$ cat src/rtl/masked_xor_pkg.sv
`default_nettype none
// ============================================================================
// Module   : masked_xor_pkg
// Brief    : Layer geometry helpers for the masked XOR share-folding tree.
// Revision : 1.0 - initial release
// ============================================================================
package masked_xor_pkg;

    // m_0 = n, m_{l+1} = ceil(m_l / 2)
    function automatic int shares_at_layer(input int n, input int l);
        int m;
        m = n;
        for (int k = 0; k < l; k++) begin
            m = (m + 1) / 2;
        end
        return m;
    endfunction

    function automatic int rand_at_layer(input int n, input int l);
        return shares_at_layer(n, l) / 2;
    endfunction

    function automatic int rand_offset(input int n, input int l);
        int off;
        off = 0;
        for (int k = 0; k < l; k++) begin
            off += rand_at_layer(n, k);
        end
        return off;
    endfunction

    // Word offset of layer l's input bus inside the flattened share chain
    function automatic int share_offset(input int n, input int l);
        int off;
        off = 0;
        for (int k = 0; k < l; k++) begin
            off += shares_at_layer(n, k);
        end
        return off;
    endfunction

endpackage
`default_nettype wire

$ cat src/rtl/masked_xor_fold_layer.sv
`default_nettype none
// ============================================================================
// Module   : masked_xor_fold_layer
// Brief    : One refresh / register / fold layer of the masked XOR tree.
// Revision : 1.0 - initial release
// ============================================================================
module masked_xor_fold_layer #(
    parameter int K_WIDTH = 32,
    parameter int M_IN    = 3
) (
    input  logic                              clk_i,
    input  logic                              rst_ni,
    input  logic                              i_en,
    input  logic [K_WIDTH*M_IN-1:0]           i_x,
    input  logic [K_WIDTH*(M_IN/2)-1:0]       i_r,
    output logic [K_WIDTH*((M_IN+1)/2)-1:0]   o_x
);

    localparam int c_n_pair = M_IN / 2;
    localparam int c_m_out  = (M_IN + 1) / 2;

    logic [K_WIDTH*M_IN-1:0] w_refresh;
    logic [K_WIDTH*M_IN-1:0] r_share;

    // Both members of a pair get the same mask so the pair XOR is unchanged
    for (genvar j = 0; j < M_IN; j++) begin : g_refresh
        if (j / 2 < c_n_pair) begin : g_pair
            assign w_refresh[j*K_WIDTH +: K_WIDTH] =
                i_x[j*K_WIDTH +: K_WIDTH] ^ i_r[(j/2)*K_WIDTH +: K_WIDTH];
        end else begin : g_pass
            assign w_refresh[j*K_WIDTH +: K_WIDTH] = i_x[j*K_WIDTH +: K_WIDTH];
        end
    end

    always_ff @(posedge clk_i) begin
        if (!rst_ni) begin
            r_share <= '0;
        end else if (i_en) begin
            r_share <= w_refresh;
        end
    end

    for (genvar j = 0; j < c_m_out; j++) begin : g_fold
        if (2*j + 1 < M_IN) begin : g_pair
            assign o_x[j*K_WIDTH +: K_WIDTH] =
                r_share[(2*j)*K_WIDTH +: K_WIDTH] ^ r_share[(2*j+1)*K_WIDTH +: K_WIDTH];
        end else begin : g_pass
            assign o_x[j*K_WIDTH +: K_WIDTH] = r_share[(2*j)*K_WIDTH +: K_WIDTH];
        end
    end

endmodule
`default_nettype wire

$ cat src/rtl/masked_xor_fold.sv
`default_nettype none
// ============================================================================
// Module   : masked_xor_fold
// Brief    : Folds N Boolean shares into one unmasked word through a
//            pipelined tree of refresh/fold layers with stall support.
// Revision : 1.0 - initial release
// ============================================================================
module masked_xor_fold
    import masked_xor_pkg::*;
#(
    parameter int K_WIDTH  = 32,
    parameter int N_SHARES = 3,
    parameter int OUT_REG  = 0,
    parameter int LAYERS   = $clog2(N_SHARES),
    parameter int RANDNUM  = N_SHARES - 1
) (
    input  logic                          clk_i,
    input  logic                          rst_ni,
    input  logic                          i_dvld,
    input  logic                          i_rvld,
    input  logic [K_WIDTH*RANDNUM-1:0]    i_n,
    input  logic [K_WIDTH*N_SHARES-1:0]   i_x,
    output logic                          o_ready,
    output logic [K_WIDTH-1:0]            o_z,
    output logic                          o_dvld,
    output logic                          o_busy
);

    if (N_SHARES < 2) begin : g_bad_n
        $error("masked_xor_fold: N_SHARES must be at least 2");
    end

    localparam int c_chain_w  = K_WIDTH * share_offset(N_SHARES, LAYERS + 1);
    localparam int c_last_off = K_WIDTH * share_offset(N_SHARES, LAYERS);

    logic [LAYERS:0]      w_vld;
    logic [LAYERS:1]      r_vld;
    logic [c_chain_w-1:0] w_chain;
    logic [K_WIDTH-1:0]   w_fold;

    assign o_ready = i_rvld;
    assign w_vld   = {r_vld, i_dvld};

    always_ff @(posedge clk_i) begin
        if (!rst_ni) begin
            r_vld <= '0;
        end else if (i_rvld) begin
            r_vld <= w_vld[LAYERS-1:0];
        end
    end

    // Every layer's input/output bus lives in one flat chain; layer 0 input is i_x
    assign w_chain[K_WIDTH*N_SHARES-1:0] = i_x;
    assign w_fold = w_chain[c_last_off +: K_WIDTH];

    for (genvar l = 0; l < LAYERS; l++) begin : g_layer
        localparam int c_m_in    = shares_at_layer(N_SHARES, l);
        localparam int c_m_out   = shares_at_layer(N_SHARES, l + 1);
        localparam int c_r_cnt   = rand_at_layer(N_SHARES, l);
        localparam int c_r_off   = rand_offset(N_SHARES, l);
        localparam int c_in_off  = K_WIDTH * share_offset(N_SHARES, l);
        localparam int c_out_off = K_WIDTH * share_offset(N_SHARES, l + 1);

        logic [K_WIDTH*c_r_cnt-1:0] w_rand;

        if (l == 0) begin : g_rand_direct
            assign w_rand = i_n[K_WIDTH*c_r_off +: K_WIDTH*c_r_cnt];
        end else begin : g_rand_delayed
            // Words ride alongside their token: each stage moves only with it
            logic [K_WIDTH*c_r_cnt-1:0] r_dly [l];

            always_ff @(posedge clk_i) begin
                if (!rst_ni) begin
                    for (int s = 0; s < l; s++) begin
                        r_dly[s] <= '0;
                    end
                end else if (i_rvld) begin
                    if (w_vld[0]) begin
                        r_dly[0] <= i_n[K_WIDTH*c_r_off +: K_WIDTH*c_r_cnt];
                    end
                    for (int s = 1; s < l; s++) begin
                        if (w_vld[s]) begin
                            r_dly[s] <= r_dly[s-1];
                        end
                    end
                end
            end

            assign w_rand = r_dly[l-1];
        end

        masked_xor_fold_layer #(
            .K_WIDTH (K_WIDTH),
            .M_IN    (c_m_in)
        ) u_layer (
            .clk_i  (clk_i),
            .rst_ni (rst_ni),
            .i_en   (i_rvld & w_vld[l]),
            .i_x    (w_chain[c_in_off +: K_WIDTH*c_m_in]),
            .i_r    (w_rand),
            .o_x    (w_chain[c_out_off +: K_WIDTH*c_m_out])
        );
    end

    if (OUT_REG != 0) begin : g_out_reg
        logic [K_WIDTH-1:0] r_z;
        logic               r_out_vld;

        always_ff @(posedge clk_i) begin
            if (!rst_ni) begin
                r_z       <= '0;
                r_out_vld <= 1'b0;
            end else if (i_rvld) begin
                r_out_vld <= w_vld[LAYERS];
                if (w_vld[LAYERS]) begin
                    r_z <= w_fold;
                end
            end
        end

        assign o_z    = r_z;
        assign o_dvld = r_out_vld;
        assign o_busy = (|r_vld) | r_out_vld;
    end else begin : g_out_comb
        assign o_z    = w_fold;
        assign o_dvld = w_vld[LAYERS];
        assign o_busy = |r_vld;
    end

endmodule
`default_nettype wire
$ cat config.mk
export PLATFORM = asap7
export DESIGN_NAME = masked_xor_fold
export DESIGN_NICKNAME = d
export VERILOG_FILES = /design/src/rtl/masked_xor_pkg.sv /design/src/rtl/masked_xor_fold_layer.sv /design/src/rtl/masked_xor_fold.sv
export SDC_FILE = /design/constraint.sdc
export NUM_CORES = 1
export LEC_CHECK = 0
export ABC_AREA = 0
export BUFFER_PORTS_ARGS = -buffer_cell BUFx4_ASAP7_75t_R
export CAP_MARGIN = 20
export CORE_ASPECT_RATIO = 0.5
export CORE_UTILIZATION = 35
export CORNER = WC
export DETAILED_ROUTE_END_ITERATION = 10
export PLACE_DENSITY_LB_ADDON = 0.05
export SYNTH_ARGS = -nofsm -noshare
export SYNTH_HDL_FRONTEND = slang
export SYNTH_HIERARCHICAL = 1
export SYNTH_MINIMUM_KEEP_SIZE = 0
export SYNTH_SLANG_ARGS = --single-unit
$ cat constraint.sdc
# times in ps, capacitances in fF
create_clock -name clk_i -period 450 [get_ports clk_i]
set_input_delay 45 -clock clk_i [delete_from_list [all_inputs] [get_ports clk_i]]
set_output_delay 45 -clock clk_i [all_outputs]
set_load 1 [all_outputs]
-- Word-level counts from Yosys, hierarchy flattened
Memory sizes are Yosys's and may differ from the RTL's.
Cells that the tools add are included.
- multiplexer cells: 7
- bitwise operators: 8
- reductions and logical operators: 2
- operator list (kind ; count):
    32-bit XOR ; 6
    32-bit two-way mux ; 1
    32-bit OR reduction ; 1
    1-bit two-way mux ; 6
    1-bit bitwise AND ; 2
    2-bit OR reduction ; 1
- bits in registers: 162
- RAM bits: 32
- input port bits: 164
- output and inout bits: 35
- word-level logic and storage cells: 21
- memories: 1
- memories (memory ; words ; bits a word ; read ports ; clocked after memory_dff ; write ports ; line ; text):
    g_layer[1].g_rand_delayed.r_dly ; 1 ; 32 ; 1 ; 0 ; 1 ; masked_xor_fold.sv:70 ; logic [K_WIDTH*c_r_cnt-1:0] r_dly [l];

-- Logic depth before layout (Yosys ltp)
Gate-level depths: netlist of run 1.
- word-level depth: 6
- depth in mapped cells: 8
- depth with buffers taken out: 4

-- By module
Netlist of run 1, hierarchy kept.
- modules (own cells, without submodules) (module ; instances ; cells each ; area each (um^2) ; seq. area each (um^2)):
    masked_xor_fold_layer (g_layer[0].u_layer) ; 1 ; 671 ; 87.830 ; 27.994
    masked_xor_fold_layer (g_layer[1].u_layer) ; 1 ; 436 ; 61.163 ; 18.662
    masked_xor_fold ; 1 ; 191 ; 24.305 ; 9.914

-- Worst setup path after synthesis of run 1
No wires, ideal clock.
- path kind: input to register
- start: input port i_rvld
- end: register g_layer[1].u_layer.r_share[30]
- library setup time: 26.8 ps
- arrival: 317.0 ps
- path slack: 106.2 ps
- cell stages on the path: 7
- cells stage by stage: BUFx6f > BUFx3 > AND2x2 > BUFx4f > BUFx2 > OA211x2 > BUFx6f
- cells in the longest elaborated chain, start to end: 1
- RTL lines (item ; line ; text):
    start, declared ; masked_xor_fold.sv:20 ; input logic i_rvld,
    1-bit bitwise AND ; masked_xor_fold.sv:98 ; .i_en (i_rvld & w_vld[l]),
    end signal, assigned ; masked_xor_fold_layer.sv:39 ; r_share <= w_refresh;
    end, declared ; masked_xor_fold_layer.sv:23 ; logic [K_WIDTH*M_IN-1:0] r_share;
No other way between the ends.
A chain may end at the register's enable or synchronous reset.

-- Worst setup path after layout of run 1
- start: register r_vld[1] (netlist name)
- end: register g_layer[1].u_layer.r_share[58]
- cells in the longest elaborated chain, start to end: 1
- RTL lines (item ; line ; text):
    start, declared ; masked_xor_fold.sv:37 ; logic [LAYERS:1] r_vld;
    start signal, assigned ; masked_xor_fold.sv:48 ; r_vld <= w_vld[LAYERS-1:0];
    1-bit bitwise AND ; masked_xor_fold.sv:98 ;
No other way between the ends.

==> impl_metrics.yaml, run 1 <==
run_status:
  run_status: "completed"
finish:
  num_antenna_cells: 0
  core_util_final_pct: 36.6
  area_growth_pct: 2.06
  post_route_cells_drive_above_1_share_pct: 50.9
  net_count_reported_at_finish: 1469
  design_area_um2: 177
clocking:
  ctsLongestPathBuffers: 2
  cts_root_buffer: "BUFx8_ASAP7_75t_R"
  cts-htree-levels: 4
  clock_buffers_created_by_tritoncts: 17
  clkSlewWorstSetupHoldPaths_ps: 20
  cts.repair_timing.setup_buffer_count: 0
  clk_latency_ps: 116
  cts_tree: "built"
  clock-sinks: 194
  cts_resized: 0
floorplan:
  ios: 199
  fp.coreArea_um2: 484
  std_cell_rows: 57
  die_area_um2: 594
  fp.dieW_um: 33.5
  dieHeight_um: 17.7
  start_util_pct: 35.8
worst_hold_path:
  holdCritPathClass: "primary input to register"
logic_synthesis:
  synth_sequential_area_ratio_pct: 32.6
  post_synth_instance_area_um2: 173
  synthesis.nets: 1462
  yosys.cell_types.count: 17
  syn_area_per_cell_um2: 0.134
  yosys_register_bits: 194
  syn-instance-count: 1298
  ys.warnings.count: 34
worst_setup_path:
  classification_of_the_worst_setup_path: "register to register"
  worstPathCellList: "INVx1 > AND2x2 > BUFx5 > NAND2x1 > OA211x2"
  worstSetupEndpointType: "register"
  cpMaxStageDelayCell: "DFFHQNx1_ASAP7_75t_R"
  path_max_fanout: 52
  max_stage_delay_ps: 100
  worstSetupStartpointType: "register"
  cp_data_arrival_time_ps: 463
  cp_data_required_time_ps: 539
power:
  power.total_mw: 1.08
  power_per_cell_area_nw_per_um2: 6110
  power.static_leakage_nw: 2230
  ir_drop_mv: 2.07
sta:
  grt_setup_unrepaired: "no"
  final_max_slew_violation_count: 0
  slew_headroom_pct: 26.7
  min_period_ps: 373
  final-hold-violation-count: 0
  slew_of_the_pin_with_the_lowest_slew_margin_ps: 234
  timing.setup.tns_ps: 0
  setup_viol_count_final: 0
  hold_ws_ps: 14.6
  final.period_utilization_pct: 82.9
  fmaxAchievable_mhz: 2680
  clock_skew_ps: 8.91
route:
  detail_route.wirelength_mm: 2.80
  first_drt_iteration_drcs: 144
  remaining_drc_errors: 0
  final_ant_viol_nets: 0
  dr.pass1.iters: 4
  viasPerCell: 6.30
  route.vias.total: 9211
  routed_wl_per_cell_um: 1.92
job:
  cap_violations: 0
placement:
  place_congestion: 0.517
  dpl.hpwl_mm: 2.04
  port-buffer-count: 198
  place_area_um2: 167
global_routing:
  grt_max_degree: 76
  grt_overflow: 0
  first_global_vias: 9580
  grt_pass1_wl_mm: 4.48
  track_usage_pct: 5.87
## path summary, 6_finish.rpt
kind              cells past startpoint                                            startpoint                                                   end  slack, ps
setup / recovery                      5                                 r_vld[1]$_SDFFE_PN0P_           g_layer[1].u_layer/r_share[58]$_SDFFE_PN0P_         77
hold / removal                        4                                               i_x[65]           g_layer[0].u_layer/r_share[65]$_SDFFE_PN0P_         15
setup reg to reg                      5                                 r_vld[1]$_SDFFE_PN0P_           g_layer[1].u_layer/r_share[58]$_SDFFE_PN0P_         77
hold reg to reg                       2  g_layer[1].g_rand_delayed.r_dly[0][10]$_SDFFCE_PN0P_  g_layer[1].g_rand_delayed.r_dly[0][10]$_SDFFCE_PN0P_        108
## per-stage QoR
stage | setup slack (ps) | instances
after global routing | 66.2 | 1461
after CTS | 86.0 | 1459
final | 76.8 | 1461
after global placement | 96.3 | 1397
after detailed placement | 91.1 | 1397
after floorplan | 106 | 1298
## logic make-up after synthesis
group / count (synthesis) / share of synthesized area [%]
simple gates: 197 / 9.98
xor+xnor: 192 / 17.8
flops: 194 / 32.6
buf+inv: 489 / 24.7
compound gates: 226 / 14.9
## critical path, delay by kind of cell, from the launching register on
family	cells	cell delay, ps
buffers and inverters	2	82
AND/OR/NAND/NOR	2	84
flip-flops	1	100
AO/OA/AOI/OAI	1	45
## flip-flops by register name, summed over array words and instances (netlist names)
name	count
g_layer.u_layer/r_share	160
g_layer.g_rand_delayed.r_dly	32
r_vld	2
## cell usage in the layout, fill, tap and decap left out, types with 33 or more instances in the layout
cell and n:
BUFx2_ASAP7_75t_R 39, BUFx4_ASAP7_75t_R 197, DFFHQNx1_ASAP7_75t_R 194, NAND2x1_ASAP7_75t_R 162
XNOR2x2_ASAP7_75t_R 128, OA21x2_ASAP7_75t_R 33, OA211x2_ASAP7_75t_R 161, INVx1_ASAP7_75t_R 226
XOR2x2_ASAP7_75t_R 64
## metal layers
layer,routed length (um),vias up,GRT usage [%]
M1,-,3849,-
M2,1110,4873,11.9
M3,1390,309,12.2
M4,127,180,2.04
M5,176,0,2.43
M6,0,0,0
M7,0,-,0
## synthesized netlist by cell type
master	n	share of area, %
BUFx4f_ASAP7_75t_R	4	0.27
XNOR2x2_ASAP7_75t_R	128	12
DFFHQNx1_ASAP7_75t_R	194	33
AOI21x1_ASAP7_75t_R	32	2.2
AND2x4_ASAP7_75t_R	1	0.084
OA21x2_ASAP7_75t_R	33	1.9
NOR2x1_ASAP7_75t_R	1	0.050
BUFx3_ASAP7_75t_R	15	0.76
BUFx2_ASAP7_75t_R	79	3.3
NAND2x1_ASAP7_75t_R	162	8.2
BUFx6f_ASAP7_75t_R	154	13
XOR2x2_ASAP7_75t_R	64	5.9
OA211x2_ASAP7_75t_R	161	11
BUFx12f_ASAP7_75t_R	11	1.7
AND2x2_ASAP7_75t_R	1	0.050
INVx1_ASAP7_75t_R	226	5.7
AND3x1_ASAP7_75t_R	32	1.6
## final cells by class
class,count,area (um^2)
clock buffer,28,7.13
timing repair buffer,251,24.8
fill,2358,307
clock inverter,4,0.350
multi-input combinational,615,74.0
tap,143,4.17
sequential,194,56.6
inverter,226,9.89
## report_power, final
part / internal, mW / leakage, nW / switching, mW / total (mW)
clock network: 0.263 / 157 / 0.164 / 0.427
logic: 0.129 / 1550 / 0.0754 / 0.206
registers: 0.433 / 523 / 0.0134 / 0.447
total: 0.825 / 2230 / 0.253 / 1.08
## repair_timing
item | in CTS | in global routing
hold endpoints to repair | 30 | 2
hold buffers | 30 | 2
setup endpoints to repair | 0 | 0
Power figures use the tool's default switching activity.
==> inputs of run 2 (changes only) <==
==> constraint.sdc (replaced) <==
# times in ps, capacitances in fF
create_clock -name clk_i -period 340 [get_ports clk_i]
set_input_delay 34 -clock clk_i [delete_from_list [all_inputs] [get_ports clk_i]]
set_output_delay 34 -clock clk_i [all_outputs]
set_load 1 [all_outputs]
==> impl_metrics.yaml, run 2 (same netlist as run 1, synthesis figures left out) <==
run_status:
  run_status: "completed"
worst_setup_path:
  cp_data_arrival_time_ps: 297
  r2r_slack_ps: 21
  cp_buf_inv_count: 1
  max_stage_delay_ps: 84
  worstSetupStartpointType: "register"
  classification_of_the_worst_setup_path: "register to output port"
  worst_r2r_endpoint: "g_layer[1].u_layer/r_share[19]$_SDFFE_PN0P_"
  cpMaxStageDelayCell: "DFFHQNx1_ASAP7_75t_R"
  cpLargestDelayFamily: "flip-flops"
  worstPathCellList: "XOR2x2 > BUFx4"
  cp_data_required_time_ps: 306
  worstSetupEndpointType: "output port"
  path_max_fanout: 2
  worstReg2RegStart: "r_vld[1]$_SDFFE_PN0P_"
  r2r_cells: 5
power:
  sequentialPowerShare_pct: 41.7
  ir_drop_mv: 3.63
  power.total_mw: 1.42
  internal_power_mw: 1.08
  sw_frac_of_total_pct: 23.6
  power.net_switching_mw: 0.334
  power_per_cell_area_nw_per_um2: 7850
  pwr-share-clk_pct: 38.5
  comb_power_share_pct: 19.8
  power.static_leakage_nw: 2280
finish:
  net_count_reported_at_finish: 1516
  post_route_cells_drive_above_1_share_pct: 52.6
  mostFrequentLayoutCells: "INVx1_ASAP7_75t_R (226), DFFHQNx1_ASAP7_75t_R (194), BUFx4_ASAP7_75t_R (185)"
  largest_register_ffs: 160
  layout_commonest_cell: "INVx1_ASAP7_75t_R"
  regArea_um2: 56.6
  area_growth_pct: 4.05
  multiInputGateArea_um2: 74.0
  core_util_final_pct: 37.3
  max_flop_register: "g_layer.u_layer/r_share"
  num_antenna_cells: 0
  n_fill_cell: 2359
  final-instance-count-excl-fill: 1508
  largest_registers: "g_layer.u_layer/r_share: 160 flops, g_layer.g_rand_delayed.r_dly: 32 flops, r_vld: 2 flops"
floorplan:
  fp.coreArea_um2: 484
  ios: 199
  dieHeight_um: 17.7
  start_util_pct: 35.8
  die_area_um2: 594
  std_cell_rows: 57
  fp.dieW_um: 33.5
placement:
  dpl.hpwl_mm: 2.11
  port-buffer-count: 198
  place.detailed.instances: 1402
  place_congestion: 0.523
route:
  first_drt_iteration_drcs: 194
  dr.pass1.iters: 4
  detail_route.wirelength_mm: 2.88
  final_ant_viol_nets: 0
  remaining_drc_errors: 0
  m2_length_mm: 1.12
  route.vias.total: 9426
  m3WireLength_mm: 1.45
  route.m4.wl_um: 120
  viasPerCell: 6.25
  routed_wl_per_cell_um: 1.91
clocking:
  clock_buffers_created_by_tritoncts: 17
  clock-sinks: 194
  cts_root_buffer: "BUFx8_ASAP7_75t_R"
  cts-htree-levels: 4
  clk_latency_ps: 118
  clkSlewWorstSetupHoldPaths_ps: 21
  cts_tree: "built"
  ctsLongestPathBuffers: 2
global_routing:
  grt_max_degree: 52
  grt_overflow: 0
  first_global_vias: 9839
  track_usage_pct: 6.04
  grt_pass1_wl_mm: 4.61
sta:
  slew_of_the_pin_with_the_lowest_slew_margin_ps: 167
  final-hold-violation-count: 0
  final_max_slew_violation_count: 0
  clock_skew_ps: 11.1
  setup_viol_count_final: 0
  min_period_ps: 331
  slew_headroom_pct: 47.8
  final.period_utilization_pct: 97.3
  fmaxAchievable_mhz: 3020
worst_hold_path:
  hp-start: "i_x[69]"
  worst_hold_depth: 4
  holdCritPathClass: "primary input to register"
  whs_endpoint: "g_layer[0].u_layer/r_share[69]$_SDFFE_PN0P_"
job:
  cap_violations: 0
[run 2: worst max path at each step]
stage / start / endpoint / slack (ps) / cells past startpoint
floorplan: r_vld[1]$_SDFFE_PN0P_ / g_layer[1].u_layer/r_share[30]$_SDFFE_PN0P_ / 2 / 6
global placement: r_vld[1]$_SDFFE_PN0P_ / g_layer[1].u_layer/r_share[22]$_SDFFE_PN0P_ / 31 / 5
detailed placement: r_vld[1]$_SDFFE_PN0P_ / g_layer[1].u_layer/r_share[54]$_SDFFE_PN0P_ / 27 / 5
CTS: g_layer[1].u_layer/r_share[34]$_SDFFE_PN0P_ / o_z[2] / 0.3 / 2
global route: g_layer[1].u_layer/r_share[6]$_SDFFE_PN0P_ / o_z[6] / -2 / 2
finish: g_layer[1].u_layer/r_share[6]$_SDFFE_PN0P_ / o_z[6] / 9 / 2
[run 2: power by group through the flow]
stage	clock [mW]	combinational (mW)	sequential, mW
3_3_place_gp	0	0.271	0.607
6_report	0.545	0.280	0.591
4_1_cts	0.558	0.281	0.591
3_5_place_dp	0	0.272	0.607
5_1_grt	0.575	0.295	0.592
2_1_floorplan	0	0.271	0.606
[run 2: per-stage QoR]
| step | cell area [um^2] | hold slack, ps | setup WS, ps | TNS [ps] |
|---|---|---|---|---|
| 2_1_floorplan | 173 | 39.0 | 1.98 | 0 |
| 3_3_place_gp | 168 | 108 | 30.7 | 0 |
| 3_5_place_dp | 168 | 108 | 27.5 | 0 |
| 4_1_cts | 179 | 0.0292 | 0.297 | 0 |
| 5_1_grt | 180 | 0.121 | -1.60 | -3.06 |
| 6_report | 180 | 5.39 | 9.20 | 0 |
[run 2: what timing repair did]
item,in CTS,in global routing
resized for setup,1,12
setup buffers,3,21
hold buffers,49,1
endpoints found under the setup margin,6,21
endpoints found under the hold margin,47,1
pin swaps,3,12
[run 2: cell type report]
class	count	area share [%]
inverters	226	5.48
well taps	143	2.31
multi-input cells	615	41.0
clock buffers	27	3.76
clock inverters	5	0.234
flip-flops and latches	194	31.4
repair buffers	298	15.8
[run 2: metal layers]
metal / share of wire (%) / up-vias / GRT usage (%)
M1: - / 3943 / -
M2: 39 / 4976 / 12.3
M3: 50 / 323 / 12.5
M4: 4.2 / 182 / 1.87
M5: 6.7 / 2 / 2.81
M6: 0 / 0 / 0
M7: 0 / - / 0
[run 2: worst register-to-register path, delay by kind of cell, from the launching register on]
kind / cells / stage delay (ps)
AOI/OAI and AO/OA: 1 / 57
buffers and inverters: 2 / 90
DFF: 1 / 80
and+or+nand+nor: 2 / 80
==> inputs of run 3 (changes only) <==
--- a/config.mk
+++ b/config.mk
@@ -6,9 +6,8 @@
 export NUM_CORES = 1
 export LEC_CHECK = 0
 export ABC_AREA = 0
-export BUFFER_PORTS_ARGS = -buffer_cell BUFx4_ASAP7_75t_R
+export BUFFER_PORTS_ARGS = -buffer_cell BUFx2_ASAP7_75t_R
 export CAP_MARGIN = 20
-export CORE_ASPECT_RATIO = 0.5
 export CORE_UTILIZATION = 35
 export CORNER = WC
 export DETAILED_ROUTE_END_ITERATION = 10
==> impl_metrics.yaml, run 3 (same netlist as run 1, synthesis figures left out) <==
floorplan:
  die_area_um2: 588
  dieHeight_um: 24.3
  std_cell_rows: 82
  fp.coreArea_um2: 491
  start_util_pct: 35.3
  ios: 199
  fp.dieW_um: 24.3
route:
  remaining_drc_errors: 0
  routed_wl_per_cell_um: 1.91
  viasPerCell: 6.03
  route.vias.total: 9575
  final_ant_viol_nets: 0
  first_drt_iteration_drcs: 204
  dr.pass1.iters: 4
  detail_route.wirelength_mm: 3.03
global_routing:
  grt_max_degree: 65
  grt_pass1_wl_mm: 4.73
  track_usage_pct: 6.45
  first_global_vias: 9502
  grt_overflow: 0
worst_setup_path:
  cpMaxStageDelayCell: "DFFHQNx1_ASAP7_75t_R"
  worstSetupStartpointType: "register"
  cp_data_arrival_time_ps: 295
  worstPathCellList: "XOR2x2 > BUFx3"
  max_stage_delay_ps: 84
  path_max_fanout: 2
  worstSetupEndpointType: "output port"
  classification_of_the_worst_setup_path: "register to output port"
  cp_data_required_time_ps: 306
sta:
  fmaxAchievable_mhz: 3040
  slew_headroom_pct: 45.6
  clock_skew_ps: 9.19
  setup_viol_count_final: 0
  grt_setup_unrepaired: "yes"
  slew_of_the_pin_with_the_lowest_slew_margin_ps: 174
  postLayoutSetupSlackWorst_ps: 10.8
  min_period_ps: 329
  final_max_slew_violation_count: 0
  final.period_utilization_pct: 96.8
  final-hold-violation-count: 0
clocking:
  cts-htree-levels: 4
  clk_latency_ps: 120
  clkSlewWorstSetupHoldPaths_ps: 21
  cts_root_buffer: "BUFx8_ASAP7_75t_R"
  clock_buffers_created_by_tritoncts: 17
  ctsLongestPathBuffers: 2
  clock-sinks: 194
  cts_tree: "built"
job:
  cap_violations: 0
placement:
  place_congestion: 0.528
  dpl.hpwl_mm: 2.12
  placement.setup.worst_slack_ps: 30.9
  port-buffer-count: 198
  place_area_um2: 163
power:
  power.static_leakage_nw: 2220
  ir_drop_mv: 3.28
  power_per_cell_area_nw_per_um2: 8130
  power.total_mw: 1.47
finish:
  n_fill_cell: 2442
  layout_commonest_cell: "BUFx2_ASAP7_75t_R"
  area_growth_pct: 4.39
  regArea_um2: 56.6
  mostFrequentLayoutCells: "BUFx2_ASAP7_75t_R (319), INVx1_ASAP7_75t_R (226), DFFHQNx1_ASAP7_75t_R (194)"
  multiInputGateArea_um2: 74.0
  largest_registers: "g_layer.u_layer/r_share: 160 flops, g_layer.g_rand_delayed.r_dly: 32 flops, r_vld: 2 flops"
  post_route_cells_drive_above_1_share_pct: 54.6
  num_antenna_cells: 0
  largest_register_ffs: 160
  design_area_um2: 181
  max_flop_register: "g_layer.u_layer/r_share"
  net_count_reported_at_finish: 1576
worst_hold_path:
  holdCritPathClass: "primary input to register"
run_status:
  run_status: "completed"
run 3: changes by cell type in the layout (fill, tap and decap cells not counted), sizes merged:
| cell | before | now |
|---|---|---|
| BUF | 325 | 387 |
| INV | 231 | 228 |
run 3: per-layer routing:
metal  GRT usage (%)  vias up  wire length, um
M1                 -     4062                -
M2              15.0     5039             1420
M3              11.6      349             1300
M4              2.78      125              184
M5              2.43        0              130
M6                 0        0                0
M7                 0        -                0
run 3: layout make-up:
| class | instances | share of cell area [%] |
|---|---|---|
| tap | 164 | 2.64 |
| clock buffer | 29 | 4.38 |
| timing repair buffer | 358 | 15.2 |
| multi-input combinational | 615 | 40.9 |
| sequential | 194 | 31.3 |
| clock inverter | 2 | 0.105 |
| inverter | 226 | 5.46 |
run 3: critical path, delay by kind of cell, from the launching register on:
kind      cells  cell delay [ps]
xor+xnor      1               63
flops         1               84
buf+inv       1               28
run 3: path summary, 6_finish.rpt:
kind                                                                      startpoint                                              endpoint  slack (ps)  depth (start not counted)
worst max-delay path                     g_layer[1].u_layer/r_share[60]$_SDFFE_PN0P_                                               o_z[28]          11                          2
worst min-delay path                                                         i_x[34]           g_layer[0].u_layer/r_share[34]$_SDFFE_PN0P_           7                          4
worst max register to register                                 r_vld[1]$_SDFFE_PN0P_           g_layer[1].u_layer/r_share[13]$_SDFFE_PN0P_          28                          5
worst min register to register  g_layer[1].g_rand_delayed.r_dly[0][27]$_SDFFCE_PN0P_  g_layer[1].g_rand_delayed.r_dly[0][27]$_SDFFCE_PN0P_         108                          2
run 3: repair_timing:
action / 4_1_cts / 5_1_grt
endpoints found under the setup margin: 1 / 23
setup buffers: 2 / 20
resized for setup: 0 / 20
pin swaps: 0 / 17
endpoints found under the hold margin: 73 / 14
hold buffers: 101 / 14
run 3: stage by stage:
stage / cells / hold WS [ps] / util (%) / TNS, ps
2_1_floorplan: 1298 / 39.0 / - / 0
3_3_place_gp: 1420 / 98.4 / 33.1 / 0
3_5_place_dp: 1420 / 98.8 / 33.1 / 0
4_1_cts: 1554 / 0.0675 / 36.3 / 0
5_1_grt: 1588 / 0.0989 / 36.8 / -26.0
6_report: 1588 / 6.96 / 36.8 / 0
run 3: power breakdown:
part	switching (mW)	internal [mW]	leakage [nW]
Combinational	0.105	0.165	1520
Sequential	0.0176	0.573	523
Clock	0.217	0.391	174
